==> config.mk <==
export PLATFORM = asap7
export DESIGN_NAME = stopwatch_timebase
export DESIGN_NICKNAME = d
export VERILOG_FILES = /design/src/rtl/stopwatch_timebase.sv
export SDC_FILE = /design/constraint.sdc
export NUM_CORES = 1
export LEC_CHECK = 0
export ABC_AREA = 1
export BUFFER_PORTS_ARGS = -buffer_cell BUFx2_ASAP7_75t_R
export CORE_MARGIN = 1.2
export CORE_UTILIZATION = 42
export CORNER = WC
export DETAILED_ROUTE_END_ITERATION = 8
export GPL_ROUTABILITY_DRIVEN = 1
export HOLD_SLACK_MARGIN = 8.0
export PLACE_DENSITY = 0.63
export SETUP_SLACK_MARGIN = 10.0
export SYNTH_ARGS = -nofsm -noshare
export SYNTH_HDL_FRONTEND = slang
export SYNTH_SLANG_ARGS = --single-unit
export TNS_END_PERCENT = 100
==> constraint.sdc <==
# times in ps, capacitances in fF
create_clock -name clk -period 510 [get_ports clk]
set_input_delay 76.5 -clock clk [delete_from_list [all_inputs] [get_ports clk]]
set_output_delay 76.5 -clock clk [all_outputs]
set_load 2 [all_outputs]
==> src/rtl/stopwatch_timebase.sv <==
// stopwatch_timebase: debounced start/stop and clear buttons driving an IDLE/RUN/PAUSE tick generator
module stopwatch_timebase #(
  parameter int DIVISOR        = 500000,
  parameter int DIV_BITS       = 19,
  parameter int DEBOUNCE_COUNT = 250000,
  parameter int DB_BITS        = 18
) (
  input  logic clk,
  input  logic reset,
  input  logic start_stop_n,
  input  logic clear_n,
  output logic tick,
  output logic running,
  output logic counter_clr_n
);
  typedef enum logic [1:0] {IDLE, RUN, PAUSE} state_t;
  state_t state_q, state_d;
  logic [1:0] s1_q, s1_d, s2_q, s2_d, db_q, db_d, last_q, last_d, press;
  logic [1:0][DB_BITS-1:0] cnt_q, cnt_d;
  logic [DIV_BITS-1:0] pre_q, pre_d;
  logic tick_q, tick_d, running_q, running_d, clr_n_q, clr_n_d;
  logic ss, cl, wrap;
  always_comb begin
    s1_d = {start_stop_n, clear_n};
    s2_d = s1_q;
    last_d = db_q;
    db_d = db_q;
    cnt_d = '0;
    for (int i = 0; i < 2; i++) begin
      if (s2_q[i] != db_q[i]) begin
        if (cnt_q[i] == DB_BITS'(DEBOUNCE_COUNT)) db_d[i] = s2_q[i];
        else cnt_d[i] = cnt_q[i] + 1'b1;
      end
    end
  end
  // bit 1 is start/stop, bit 0 is clear; only falling debounced edges are events
  assign press = last_q & ~db_q;
  assign ss = press[1];
  assign cl = press[0];
  assign wrap = pre_q == DIV_BITS'(DIVISOR - 1);
  always_comb begin
    state_d = state_q;
    pre_d = pre_q;
    tick_d = 1'b0;
    clr_n_d = 1'b1;
    case (state_q)
      IDLE: begin
        if (cl) begin
          clr_n_d = 1'b0;
          pre_d = '0;
        end else if (ss) state_d = RUN;
      end
      RUN: begin
        pre_d = wrap ? '0 : pre_q + 1'b1;
        tick_d = wrap & ~ss;
        if (ss) state_d = PAUSE;
      end
      PAUSE: begin
        if (cl) begin
          state_d = IDLE;
          clr_n_d = 1'b0;
          pre_d = '0;
        end else if (ss) state_d = RUN;
      end
      default: state_d = IDLE;
    endcase
    running_d = state_d == RUN;
  end
  always_ff @(posedge clk or negedge reset) begin
    if (!reset) begin
      s1_q <= 2'b11;
      s2_q <= 2'b11;
      db_q <= 2'b11;
      last_q <= 2'b11;
      cnt_q <= '0;
      state_q <= IDLE;
      pre_q <= '0;
      tick_q <= 1'b0;
      running_q <= 1'b0;
      clr_n_q <= 1'b1;
    end else begin
      s1_q <= s1_d;
      s2_q <= s2_d;
      db_q <= db_d;
      last_q <= last_d;
      cnt_q <= cnt_d;
      state_q <= state_d;
      pre_q <= pre_d;
      tick_q <= tick_d;
      running_q <= running_d;
      clr_n_q <= clr_n_d;
    end
  end
  assign tick = tick_q;
  assign running = running_q;
  assign counter_clr_n = clr_n_q;
endmodule

* Yosys cells after proc, flatten, opt, wreduce, memory -nomap -nowiden
Index checks and enable logic that the tools add are counted.
Word-level totals: memories 0, register bits 68, bits in read-only memories 0, RAM bits 0, logic and storage cells 49, latch bits 0
Operators by class: bitwise operators 4, reductions and logical operators 6, add/subtract/negate cells 3, multipliers 0, magnitude comparators 0, div/mod/pow operators 0, equal/unequal tests 9, shift operators 0, multiplexer cells 15
Operators by type and width (count):
- 18-bit 2-to-1 mux | 4
- 19-bit 2-to-1 mux | 2
- 19-bit case mux with 2 select lines | 1
- 18-bit by 1-bit adder with 18-bit output (second input constant) | 2
- 18-bit == test (second input constant) | 2
- 19-bit by 1-bit adder with 19-bit output (second input constant) | 1
- 19-bit == test (second input constant) | 1
- 2-bit 2-to-1 mux | 4
- 2-bit case mux with 3 select lines | 1
- 2-bit AND reduction | 3
- 2-bit by 1-bit == test with 1-bit output (second input constant) | 2
- 1-bit 2-to-1 mux | 3
- 2-bit bitwise AND | 1
- 2-bit == test (second input constant) | 1
- 2-bit zero test | 1
- 1-bit != test | 2
- 2-bit by 1-bit != test with 1-bit output (second input constant) | 1
- 2-bit inverter | 1
- 2-bit nonzero test | 1
- 2-bit OR reduction | 1
- 1-bit bitwise AND | 1
- 1-bit inverter | 1

* Logic depth before layout (Yosys ltp)
Gate-level depths: netlist of the first run.
word-level depth 6, mapped depth 9, gate-level depth less buffers 8

* Least setup slack after synthesis of the first run
Ideal clock, no wire load.
path kind flip-flop to flip-flop, from register pre_q[14], to register pre_q[8], stages on the path, launching flop included 8, data arrival time 335.5 ps, data required time 469.4 ps, setup slack 133.9 ps, clock period less this slack 376.1 ps, path through DFFASRHQNx1 > INVx1 > NOR3x1 > NAND2x1 > NOR2x1 > AOI21x1 > INVx1 > OAI22x1
On the way: longest elaborated chain between the ends 3
Ends and longest elaborated chain:
- from (decl) | RTL line 20 | logic [DIV_BITS-1:0] pre_q, pre_d;
- from (signal assigned) | RTL line 88 | pre_q <= pre_d;
- 19-bit == test | RTL line 40 | assign wrap = pre_q == DIV_BITS'(DIVISOR - 1);
- 19-bit 2-to-1 mux | RTL line 54 | pre_d = wrap ? '0 : pre_q + 1'b1;
- 19-bit case mux with 2 select lines | RTL line 46 | case (state_q)
Every way passes these cells. A chain may end at the register's enable or synchronous reset.

* Worst setup path after layout of the first run
from register pre_q[9], to register pre_q[13]
On the way: longest elaborated chain between the ends 3, elaborated cells on any way between the ends 4, those cells by class add/sub (1); eq/ne (1); mux (2)
Ends and longest elaborated chain (RTL line):
- 19-bit by 1-bit adder with 19-bit output or 19-bit == test (tied branches) | 54, 40
- 19-bit 2-to-1 mux * | 54
- 19-bit case mux with 2 select lines * | 46
Mark *: on every way between the ends. The rest lies on a longest branch, timed or not.

==> metrics.md, run 1 <==
| Metric | Value |
|---|---|
| Wire length on M3 | `473 um` |
| Worst reg2reg setup slack | `97 ps` |
| # setup viols final | `0` |
| Synthesized cell area | `58.39 sq um` |
| Global-route wire length before repair | `1594 um` |
| Critical Path Sink | `pre_q[13]` |
| Root Buffer | `BUFx4` |
| Biggest area consumer among synthesized cells | `DFFASRHQNx1` |
| Slew @ Worst Pin | `236.0 ps` |
| Post-synth ARST share | `100.0%` |
| CP max FO | `5` |
| Critical path's slowest cell | `DFFASRHQNx1` |
| Startpoint types | `flip-flop` |
| P_leak | `610.9 nW` |
| Die Wd | `14.19 um` |
| Syn avg cell area | `0.1404 sq um` |
| Pre-CTS WS | `102.2 ps` |
| CP Cell Sequence | `INVx1, NOR2x1, NAND3x1, NOR2x1, AOI21x1, INVx1, OAI21x1` |
| Worst slew margin | `26.24%` |
| Final Max Slew Viols | `0` |
| Worst setup path startpoint | `pre_q[9]` |
| Final WL | `930 um` |
| Fmax | `2424 MHz` |
| Post-CTS sizing | `0` |
| Largest cells by area after synthesis | `DFFASRHQNx1 (43%), NOR2x1 (7.0%), NAND2x1 (6.1%)` |
| Worst reg-to-reg path cell count | `7` |
| Placed Cells incl. Taps | `566` |
| Core area | `136.0 sq um` |
| Unique masters post-synth | `30` |
| CP peak stage delay | `123 ps` |
| Final Hold Viols | `0` |
| Crit path capture type | `flip-flop` |
| Max Cap Viol | `0` |
| Final Cycle Share | `80.90%` |
| H-Tree Level Count | `3` |
| Die footprint | `201.4 sq um` |
| Highest routed layer | `M5` |
| Post-route DRC violation count | `0` |
| Post-layout minimum cycle time | `412.6 ps` |
| Cts bufs inserted | `9` |
| PwrDens | `2555 nW/um^2` |
| TNS Setup | `0 ps` |
| First-pass DRT Iterations | `3` |
| HPWL Detailed | `690.7 um` |
| Nets@finish | `499` |
| # clock sinks | `67` |
| PnR worst setup slack | `97.40 ps` |
| Worst r2r src | `pre_q[9]` |
| Starting density of the core | `42.92%` |
| Final ANT Viol Nets | `0` |
| Buffer count from post-CTS setup fixing | `0` |
| Critical Path RT | `569 ps` |
| DR vias/cell | `6.144` |
| Multi-input gate area | `28.75 sq um` |
| Area growth syn-to-layout | `11.44%` |
| Deepest clock path buffer count | `2` |
| Status | `finished clean` |
| Clk_skew | `5.990 ps` |
| Clock tree from TritonCTS | `done` |
| Row count | `43` |
| Total GRT Usage | `6.163%` |
| Crit Path Class | `flip-flop to flip-flop` |
| RSZ-0062 raised after global routing | `no` |
| Routed wl M4 | `35 um` |
| Synth Flop Type | `DFFASRHQNx1` |
| Final weighted congestion in routability-driven placement | `0.4992` |
| Clock latency on the worst-skew pair | `90 ps` |
| Cell Count, Final, Fillers Out | `584` |
| PortBufs | `6` |
| Cells after Synth | `416` |
| Min-Delay Path Class | `input port to asynchronous set/reset pin` |
| Register area | `25.40 sq um` |
| Worst Path Arrival | `472 ps` |
| Fill cell count | `726` |
| Iter 0 DRT Violations | `101` |
| Highest-count cells in the layout ignoring fill and taps | `DFFASRHQNx1 (67), TIEHIx1 (67), INVx1 (61)` |
| Chip height | `14.19 um` |
| Peak VDD IR | `1.014 mV` |
| WL per Instance | `1.592 um` |
| I/O Pins | `7` |
| Clock transition at the registers of the reported paths | `34 ps` |
| Via count | `3588` |
| FF-to-FF End | `pre_q[13]` |
| Vias in the first global route | `3461` |
| Total grt overflow | `0` |
| Share of cells above drive strength 1 | `17.67%` |
| Ys Warns | `1` |
| Wire length on M2 | `396 um` |
| Register area share after synthesis | `43.50%` |
| Ant. Diodes | `0` |
| Pin count of the biggest net entering global routing | `47` |
| Yosys reg bits | `67` |
| Post-synth top area share | `43.50%` |
## where the power goes
| group | total (W) | internal, W | switching, W |
|---|---|---|---|
| Clock | 0.0000828 | 0.0000413 | 0.0000415 |
| Combinational | 0.0000116 | 0.00000289 | 0.00000830 |
| Sequential | 0.0000718 | 0.0000705 | 0.00000122 |
| Total | 0.000166 | 0.000115 | 0.0000510 |
## per-stage QoR
| step | utilization, % | cell area [sq um] | hold slack (ps) | power, W |
|---|---|---|---|---|
| final | 47.83 | 65.07 | 18.21 | 0.0001663 |
| after global routing | 47.83 | 65.07 | 17.43 | 0.0001736 |
| after CTS | 47.83 | 65.07 | 21.00 | 0.0001681 |
| after detailed placement | 46.47 | 63.22 | 68.58 | 0.00008499 |
| after global placement | 46.47 | 63.22 | 68.17 | 0.00008492 |
| after floorplan | - | 61.28 | 33.66 | 0.00008123 |
## cell usage after synthesis, types with 3 or more instances
master	n
DFFASRHQNx1	67
INVx1	61
NOR2x1	47
NAND2x1	41
AND3x1	28
AND2x2	22
OAI21x1	22
NAND3x1	18
AOI21x1	16
AO21x1	12
OA21x2	11
XOR2x2	11
BUFx3	7
NOR3x1	7
AND4x1	6
OR3x1	6
INVx2	5
AO32x1	4
NOR2x2	4
OAI22x1	4
NAND2x2	3
## sequential cells by signal (all words and copies together) (netlist names)
name           cells
last_q             2
state_q            2
tick               1
s1_q               2
s2_q               2
cnt_q             36
counter_clr_n      1
pre_q             19
db_q               2
## cells by family after synthesis
group                  count (synthesis)  share of synthesized area [%]
buffers and inverters                 77                          7.191
flip-flops                            67                          43.50
XOR/XNOR                              12                          3.296
AO/OA/AOI/OAI                         71                          13.56
AND/OR/NAND/NOR                      188                          32.38
other                                  1                        0.07491
## how the worst min path moves through the flow
stage | endpoint | from | cells past startpoint
2_1_floorplan | counter_clr_n | reset | 0
3_3_place_gp | s2_q[0] | s1_q[0] | 1
3_5_place_dp | s2_q[0] | s1_q[0] | 1
4_1_cts | pre_q[11] | reset | 1
5_1_grt | pre_q[10] | reset | 1
6_report | pre_q[11] | reset | 1
## worst max-delay path, delay by kind of cell (launching register included)
family | cells | cell delay [ps]
AO/OA/AOI/OAI | 2 | 73
buffers and inverters | 2 | 96
flip-flops | 1 | 123
AND/OR/NAND/NOR | 3 | 87
## cell type report
cell class / count / share of cell area (%)
inverters: 67 / 4.661
clock inverters: 1 / 0.1344
repair buffers: 12 / 1.367
multi-input cells: 271 / 44.19
clock buffers: 13 / 2.263
tie cells: 67 / 4.504
flip-flops and latches: 67 / 39.03
well taps: 86 / 3.854
## routing by layer
metal	vias to the layer above	GRT usage [%]
M1	1422	-
M2	2059	13.81
M7	-	0
M5	0	2.380
M6	0	0
M3	88	12.54
M4	19	1.378
## timing repair
item                                    4_1_cts  5_1_grt
endpoints found under the setup margin        0        0
hold buffers                                  4        0
endpoints found under the hold margin         2        0
Note: power is estimated with default switching activity, not from simulation.
==> run 2: changes to the inputs <==
--- a/config.mk
+++ b/config.mk
@@ -5,7 +5,7 @@
 export SDC_FILE = /design/constraint.sdc
 export NUM_CORES = 1
 export LEC_CHECK = 0
-export ABC_AREA = 1
+export ABC_AREA = 0
 export BUFFER_PORTS_ARGS = -buffer_cell BUFx2_ASAP7_75t_R
 export CORE_MARGIN = 1.2
 export CORE_UTILIZATION = 42
==> constraint.sdc (replaced) <==
# times in ps, capacitances in fF
create_clock -name clk -period 380 [get_ports clk]
set_input_delay 57 -clock clk [delete_from_list [all_inputs] [get_ports clk]]
set_output_delay 57 -clock clk [all_outputs]
set_load 2 [all_outputs]
==> metrics.md, run 2 <==
| Metric | Value |
|---|---|
| Crit path buf inv count | `1` |
| Deepest clock path buffer count | `2` |
| First-pass DRT Iterations | `3` |
| Most frequent cells after synthesis | `DFFASRHQNx1 (67), AND3x1 (35), INVx1 (32)` |
| Row count | `39` |
| Wire length on M3 | `503 um` |
| Power Total | `0.0002380 W` |
| Final ANT Viol Nets | `0` |
| Root Buffer | `BUFx4` |
| CP Cell Sequence | `OR5x2, OR4x2, BUFx6f, NOR2x2, AND5x1, AO21x1` |
| Die footprint | `177.0 sq um` |
| Cells after Synth | `334` |
| Max Cap Viol | `0` |
| HPWL Detailed | `661.3 um` |
| Die Wd | `13.31 um` |
| Starting density of the core | `43.70%` |
| Chip height | `13.31 um` |
| Final Max Slew Viols | `0` |
| Min-Delay Path Class | `input port to asynchronous set/reset pin` |
| Total GRT Usage | `6.570%` |
| Highest-count cells in the layout ignoring fill and taps | `BUFx2 (87), DFFASRHQNx1 (67), TIEHIx1 (67)` |
| Top Registers | `cnt_q: 36 flops, pre_q: 19 flops` |
| Post-layout minimum cycle time | `443.3 ps` |
| PnR worst setup slack | `-63.31 ps` |
| Largest register FFs | `36` |
| # setup viols final | `32` |
| Area growth syn-to-layout | `31.12%` |
| I/O Pins | `7` |
| Unique masters post-synth | `32` |
| Worst Path Arrival | `506 ps` |
| Placed Area | `60.87 sq um` |
| Commonest non-fill, non-tap cell in the layout | `BUFx2` |
| PortBufs | `6` |
| Nets@finish | `516` |
| Most frequent cell after synthesis | `DFFASRHQNx1` |
| Clock latency on the worst-skew pair | `90 ps` |
| Core area | `114.3 sq um` |
| Clk_skew | `5.784 ps` |
| H-Tree Level Count | `3` |
| Register area share after synthesis | `50.85%` |
| P_leak | `728.9 nW` |
| Fmax | `2256 MHz` |
| Yosys reg bits | `67` |
| Iter 0 DRT Violations | `55` |
| Cts bufs inserted | `9` |
| CP max FO | `5` |
| Ys Warns | `1` |
| Critical path's slowest cell | `DFFASRHQNx1` |
| Final Cycle Share | `116.7%` |
| Routed wl M4 | `45 um` |
| Via count | `3691` |
| Synth Flop Type | `DFFASRHQNx1` |
| Register name with the most flops | `cnt_q` |
| Pin count of the biggest net entering global routing | `19` |
| Clock tree from TritonCTS | `done` |
| Peak VDD IR | `1.413 mV` |
| Final instance area | `65.49 sq um` |
| RSZ-0062 raised after global routing | `yes` |
| Startpoint types | `flip-flop` |
| Crit path capture type | `flip-flop` |
| Failing checks | `setup timing` |
| Worst slew margin | `59.06%` |
| Final WL | `921 um` |
| Syn avg cell area | `0.1496 sq um` |
| Total grt overflow | `0` |
| CP peak stage delay | `96 ps` |
| # clock sinks | `67` |
| Largest cells by area after synthesis | `DFFASRHQNx1 (51%), AND3x1 (6.1%), NAND2x1 (4.7%)` |
| PwrDens | `3634 nW/um^2` |
| Clock transition at the registers of the reported paths | `34 ps` |
| Post-route DRC violation count | `0` |
| DR vias/cell | `6.203` |
| Crit Path Class | `flip-flop to flip-flop` |
| WL per Instance | `1.548 um` |
| Final weighted congestion in routability-driven placement | `0.5083` |
| Critical path depth | `6` |
| Final Hold Viols | `0` |
| Biggest area consumer among synthesized cells | `DFFASRHQNx1` |
| Global-route wire length before repair | `1561 um` |
| Share of cells above drive strength 1 | `35.78%` |
| Critical Path RT | `442 ps` |
| Wire length on M2 | `362 um` |
| Synthesized cell area | `49.95 sq um` |
| Crit path max-delay family | `simple AND/OR/NAND/NOR gates` |
| Post-synth ARST share | `100.0%` |
| Post-synth top area share | `50.85%` |
| Ant. Diodes | `0` |
| Vias in the first global route | `3503` |
| Status | `complete, but fails checks` |
| Slew @ Worst Pin | `131.0 ps` |
| Worst reg-to-reg path cell count | `6` |
run 2: what timing repair did:
action	CTS	global route
gates cloned	1	0
resized for setup	15	15
endpoints found under the setup margin	36	41
hold endpoints to repair	24	0
pin swaps	22	21
setup buffers	15	10
hold buffers	7	0
run 2: layout make-up:
type | count | area (sq um)
Tap cell | 78 | 2.274
Timing Repair Buffer | 111 | 8.792
Tie cell | 67 | 2.931
Clock inverter | 2 | 0.1750
Sequential cell | 67 | 25.40
Fill cell | 603 | 48.80
Clock buffer | 14 | 1.677
Multi-Input combinational cell | 222 | 22.72
Inverter | 34 | 1.531
run 2: power by group:
| group | switching (W) | internal, W | leakage (nW) |
|---|---|---|---|
| clock | 0.0000580 | 0.0000652 | 32.3 |
| combinational | 0.0000118 | 0.00000670 | 571 |
| sequential | 0.000000891 | 0.0000947 | 126 |
run 2: kinds of logic after synthesis:
family,synth area share [%]
other cells,0.08757
compound gates,9.837
xor+xnor,3.211
flops,50.85
simple gates,31.03
buf+inv,4.991
run 2: path summary, 6_finish.rpt:
path	startpoint	end	slack [ps]
worst max register to register	pre_q[2]	pre_q[16]	-63
min in group clk	start_stop_n	s1_q[1]	16
max in group asynchronous	reset	cnt_q[16]	248
worst min register to register	s1_q[1]	s2_q[1]	68
worst min-delay path	reset	pre_q[16]	12
worst max-delay path	pre_q[2]	pre_q[16]	-63
run 2: worst register-to-register path, delay by kind of cell (launching register included):
kind / cells / stage delay [ps]
compound gates: 1 / 25
flops: 1 / 96
buf+inv: 1 / 38
simple gates: 4 / 257
run 2: per-stage QoR:
stage	hold slack, ps	cells	setup TNS [ps]	setup slack, ps	util, %
2_1_floorplan	14.16	400	-1584	-91.71	-
3_3_place_gp	64.06	552	-873.9	-55.51	53.26
3_5_place_dp	64.13	552	-964.1	-57.40	53.26
4_1_cts	13.44	589	-1061	-62.88	56.64
5_1_grt	9.480	595	-1366	-72.00	57.30
6_report	12.42	595	-1047	-63.31	57.30
run 2: routing by layer:
metal  GRT usage, %  share of wire (%)
M5            1.506                1.1
M2            14.51                 39
M7                0                  0
M3            14.05                 55
M4            1.908                4.9
M6                0                  0
==> run 3: changes to the inputs <==
--- a/config.mk
+++ b/config.mk
@@ -5,7 +5,7 @@
 export SDC_FILE = /design/constraint.sdc
 export NUM_CORES = 1
 export LEC_CHECK = 0
-export ABC_AREA = 0
+export ABC_CLOCK_PERIOD_IN_PS = 450
 export BUFFER_PORTS_ARGS = -buffer_cell BUFx2_ASAP7_75t_R
 export CORE_MARGIN = 1.2
 export CORE_UTILIZATION = 42
==> constraint.sdc (replaced) <==
# times in ps, capacitances in fF
create_clock -name clk -period 450 [get_ports clk]
set_input_delay 67.5 -clock clk [delete_from_list [all_inputs] [get_ports clk]]
set_output_delay 67.5 -clock clk [all_outputs]
set_load 2 [all_outputs]
==> metrics.md, run 3 (synthesized netlist as in run 2, its figures left out) <==
| Metric | Value |
|---|---|
| Slew @ Worst Pin | `168.3 ps` |
| Critical Path RT | `512 ps` |
| Final ANT Viol Nets | `0` |
| Starting density of the core | `43.70%` |
| CP peak stage delay | `94 ps` |
| Post-route DRC violation count | `0` |
| PortBufs | `6` |
| Area growth syn-to-layout | `20.81%` |
| Global-route wire length before repair | `1398 um` |
| RSZ-0062 raised after global routing | `yes` |
| Register name with the most flops | `cnt_q` |
| Fill cell count | `624` |
| Chip height | `13.31 um` |
| Hold Worst Slack | `13.29 ps` |
| CP Cell Sequence | `OR5x2, OR4x2, BUFx3, NOR2x2, AND5x1, AO21x1` |
| Clock tree from TritonCTS | `done` |
| Total grt overflow | `0` |
| Share of cells above drive strength 1 | `27.37%` |
| Critical path's slowest cell | `DFFASRHQNx1` |
| Core area | `114.3 sq um` |
| Via count | `3379` |
| Vias in the first global route | `3201` |
| Top Registers | `cnt_q: 36 flops, pre_q: 19 flops` |
| PwrDens | `3051 nW/um^2` |
| PnR worst setup slack | `5.379 ps` |
| Nets@finish | `463` |
| Min-Delay Path Class | `input port to asynchronous set/reset pin` |
| Post-CTS sizing | `0` |
| Peak VDD IR | `1.229 mV` |
| DR vias/cell | `6.234` |
| Post-layout minimum cycle time | `444.6 ps` |
| Power Total | `0.0001841 W` |
| Final WL | `821 um` |
| # clock sinks | `67` |
| Clock latency on the worst-skew pair | `90 ps` |
| Final Max Slew Viols | `0` |
| Final Cycle Share | `98.80%` |
| First-pass DRT Iterations | `3` |
| Clk_skew | `6.195 ps` |
| H-Tree Level Count | `3` |
| Die Wd | `13.31 um` |
| HPWL Detailed | `610.7 um` |
| I/O Pins | `7` |
| Total GRT Usage | `5.932%` |
| Worst Path Arrival | `507 ps` |
| Crit path capture type | `flip-flop` |
| Largest register FFs | `36` |
| Clock transition at the registers of the reported paths | `33 ps` |
| Worst slew margin | `47.41%` |
| Register area | `25.40 sq um` |
| Pin count of the biggest net entering global routing | `33` |
| Status | `finished clean` |
| Root Buffer | `BUFx4` |
| Max Cap Viol | `0` |
| TNS Setup | `0 ps` |
| # setup viols final | `0` |
| Multi-input gate area | `22.25 sq um` |
| Row count | `39` |
| Die footprint | `177.0 sq um` |
| Startpoint types | `flip-flop` |
| Crit Path Class | `flip-flop to flip-flop` |
| Deepest clock path buffer count | `2` |
| Cts bufs inserted | `9` |
| CP max FO | `5` |
| WL per Instance | `1.515 um` |
| Final weighted congestion in routability-driven placement | `0.5036` |
| Highest-count cells in the layout ignoring fill and taps | `DFFASRHQNx1 (67), TIEHIx1 (67), BUFx2 (56)` |
| Fmax | `2249 MHz` |
| Final Hold Viols | `0` |
| Pre-CTS WS | `3.759 ps` |
| Iter 0 DRT Violations | `92` |
| P_leak | `605.9 nW` |
| Ant. Diodes | `0` |
==> run 3: cell types whose count changed in the layout (fill, tap and decap cells not counted), sizes merged <==
cell and delta:
BUF -54, INV +2, OA31 -1
==> run 3: where the power goes <==
| part | leakage [nW] | switching, W | internal [W] |
|---|---|---|---|
| Clock | 24.6 | 0.0000485 | 0.0000403 |
| Sequential | 126 | 0.000000711 | 0.0000800 |
| Combinational | 456 | 0.00000938 | 0.00000455 |
==> run 3: final timing paths <==
kind | start | end | slack [ps] | cells past startpoint
min in group clk | start_stop_n | s1_q[1] | 28 | 3
worst min register to register | s1_q[1] | s2_q[1] | 67 | 1
worst max-delay path | pre_q[2] | pre_q[16] | 5 | 6
worst min-delay path | reset | pre_q[9] | 13 | 2
max in group asynchronous | reset | cnt_q[23] | 284 | 3
worst max register to register | pre_q[2] | pre_q[16] | 5 | 6
==> run 3: area by class of cell <==
| cell class | count | share of cell area (%) |
|---|---|---|
| Clock buffer | 12 | 2.054 |
| Clock inverter | 4 | 0.5074 |
| Inverter | 34 | 2.513 |
| Multi-Input combinational cell | 221 | 36.87 |
| Sequential cell | 67 | 42.09 |
| Tap cell | 78 | 3.769 |
| Tie cell | 67 | 4.856 |
| Timing Repair Buffer | 59 | 7.345 |
==> run 3: worst max-delay path: cells and delay by family, from the launching register on <==
kind | cells | cell delay, ps
AOI/OAI and AO/OA | 1 | 25
DFF | 1 | 94
and+or+nand+nor | 4 | 258
buffers and inverters | 1 | 39
==> run 3: timing repair <==
action	4_1_cts	5_1_grt
setup buffers	0	5
pin swaps	1	2
hold buffers	5	0
setup endpoints to repair	4	8
hold endpoints to repair	23	0
==> run 3: metrics by stage <==
| step | util, % | cell area, sq um | instances |
|---|---|---|---|
| 6_report | 52.80 | 60.35 | 542 |
| 5_1_grt | 52.80 | 60.35 | 542 |
| 4_1_cts | 52.46 | 59.95 | 537 |
| 3_5_place_dp | 50.78 | 58.04 | 516 |
| 3_3_place_gp | 50.78 | 58.04 | 516 |
| 2_1_floorplan | - | 53.09 | 400 |
==> run 3: routing by layer <==
metal | wire, um | global-route usage (%) | vias to the layer above | part of all wire [%]
M7 | 0 | 0 | - | 0
M6 | 0 | 0 | 0 | 0
M5 | 15 | 1.939 | 0 | 1.8
M4 | 36 | 1.353 | 14 | 4.4
M3 | 431 | 12.22 | 102 | 52
M2 | 338 | 13.47 | 1921 | 41
M1 | - | - | 1342 | -
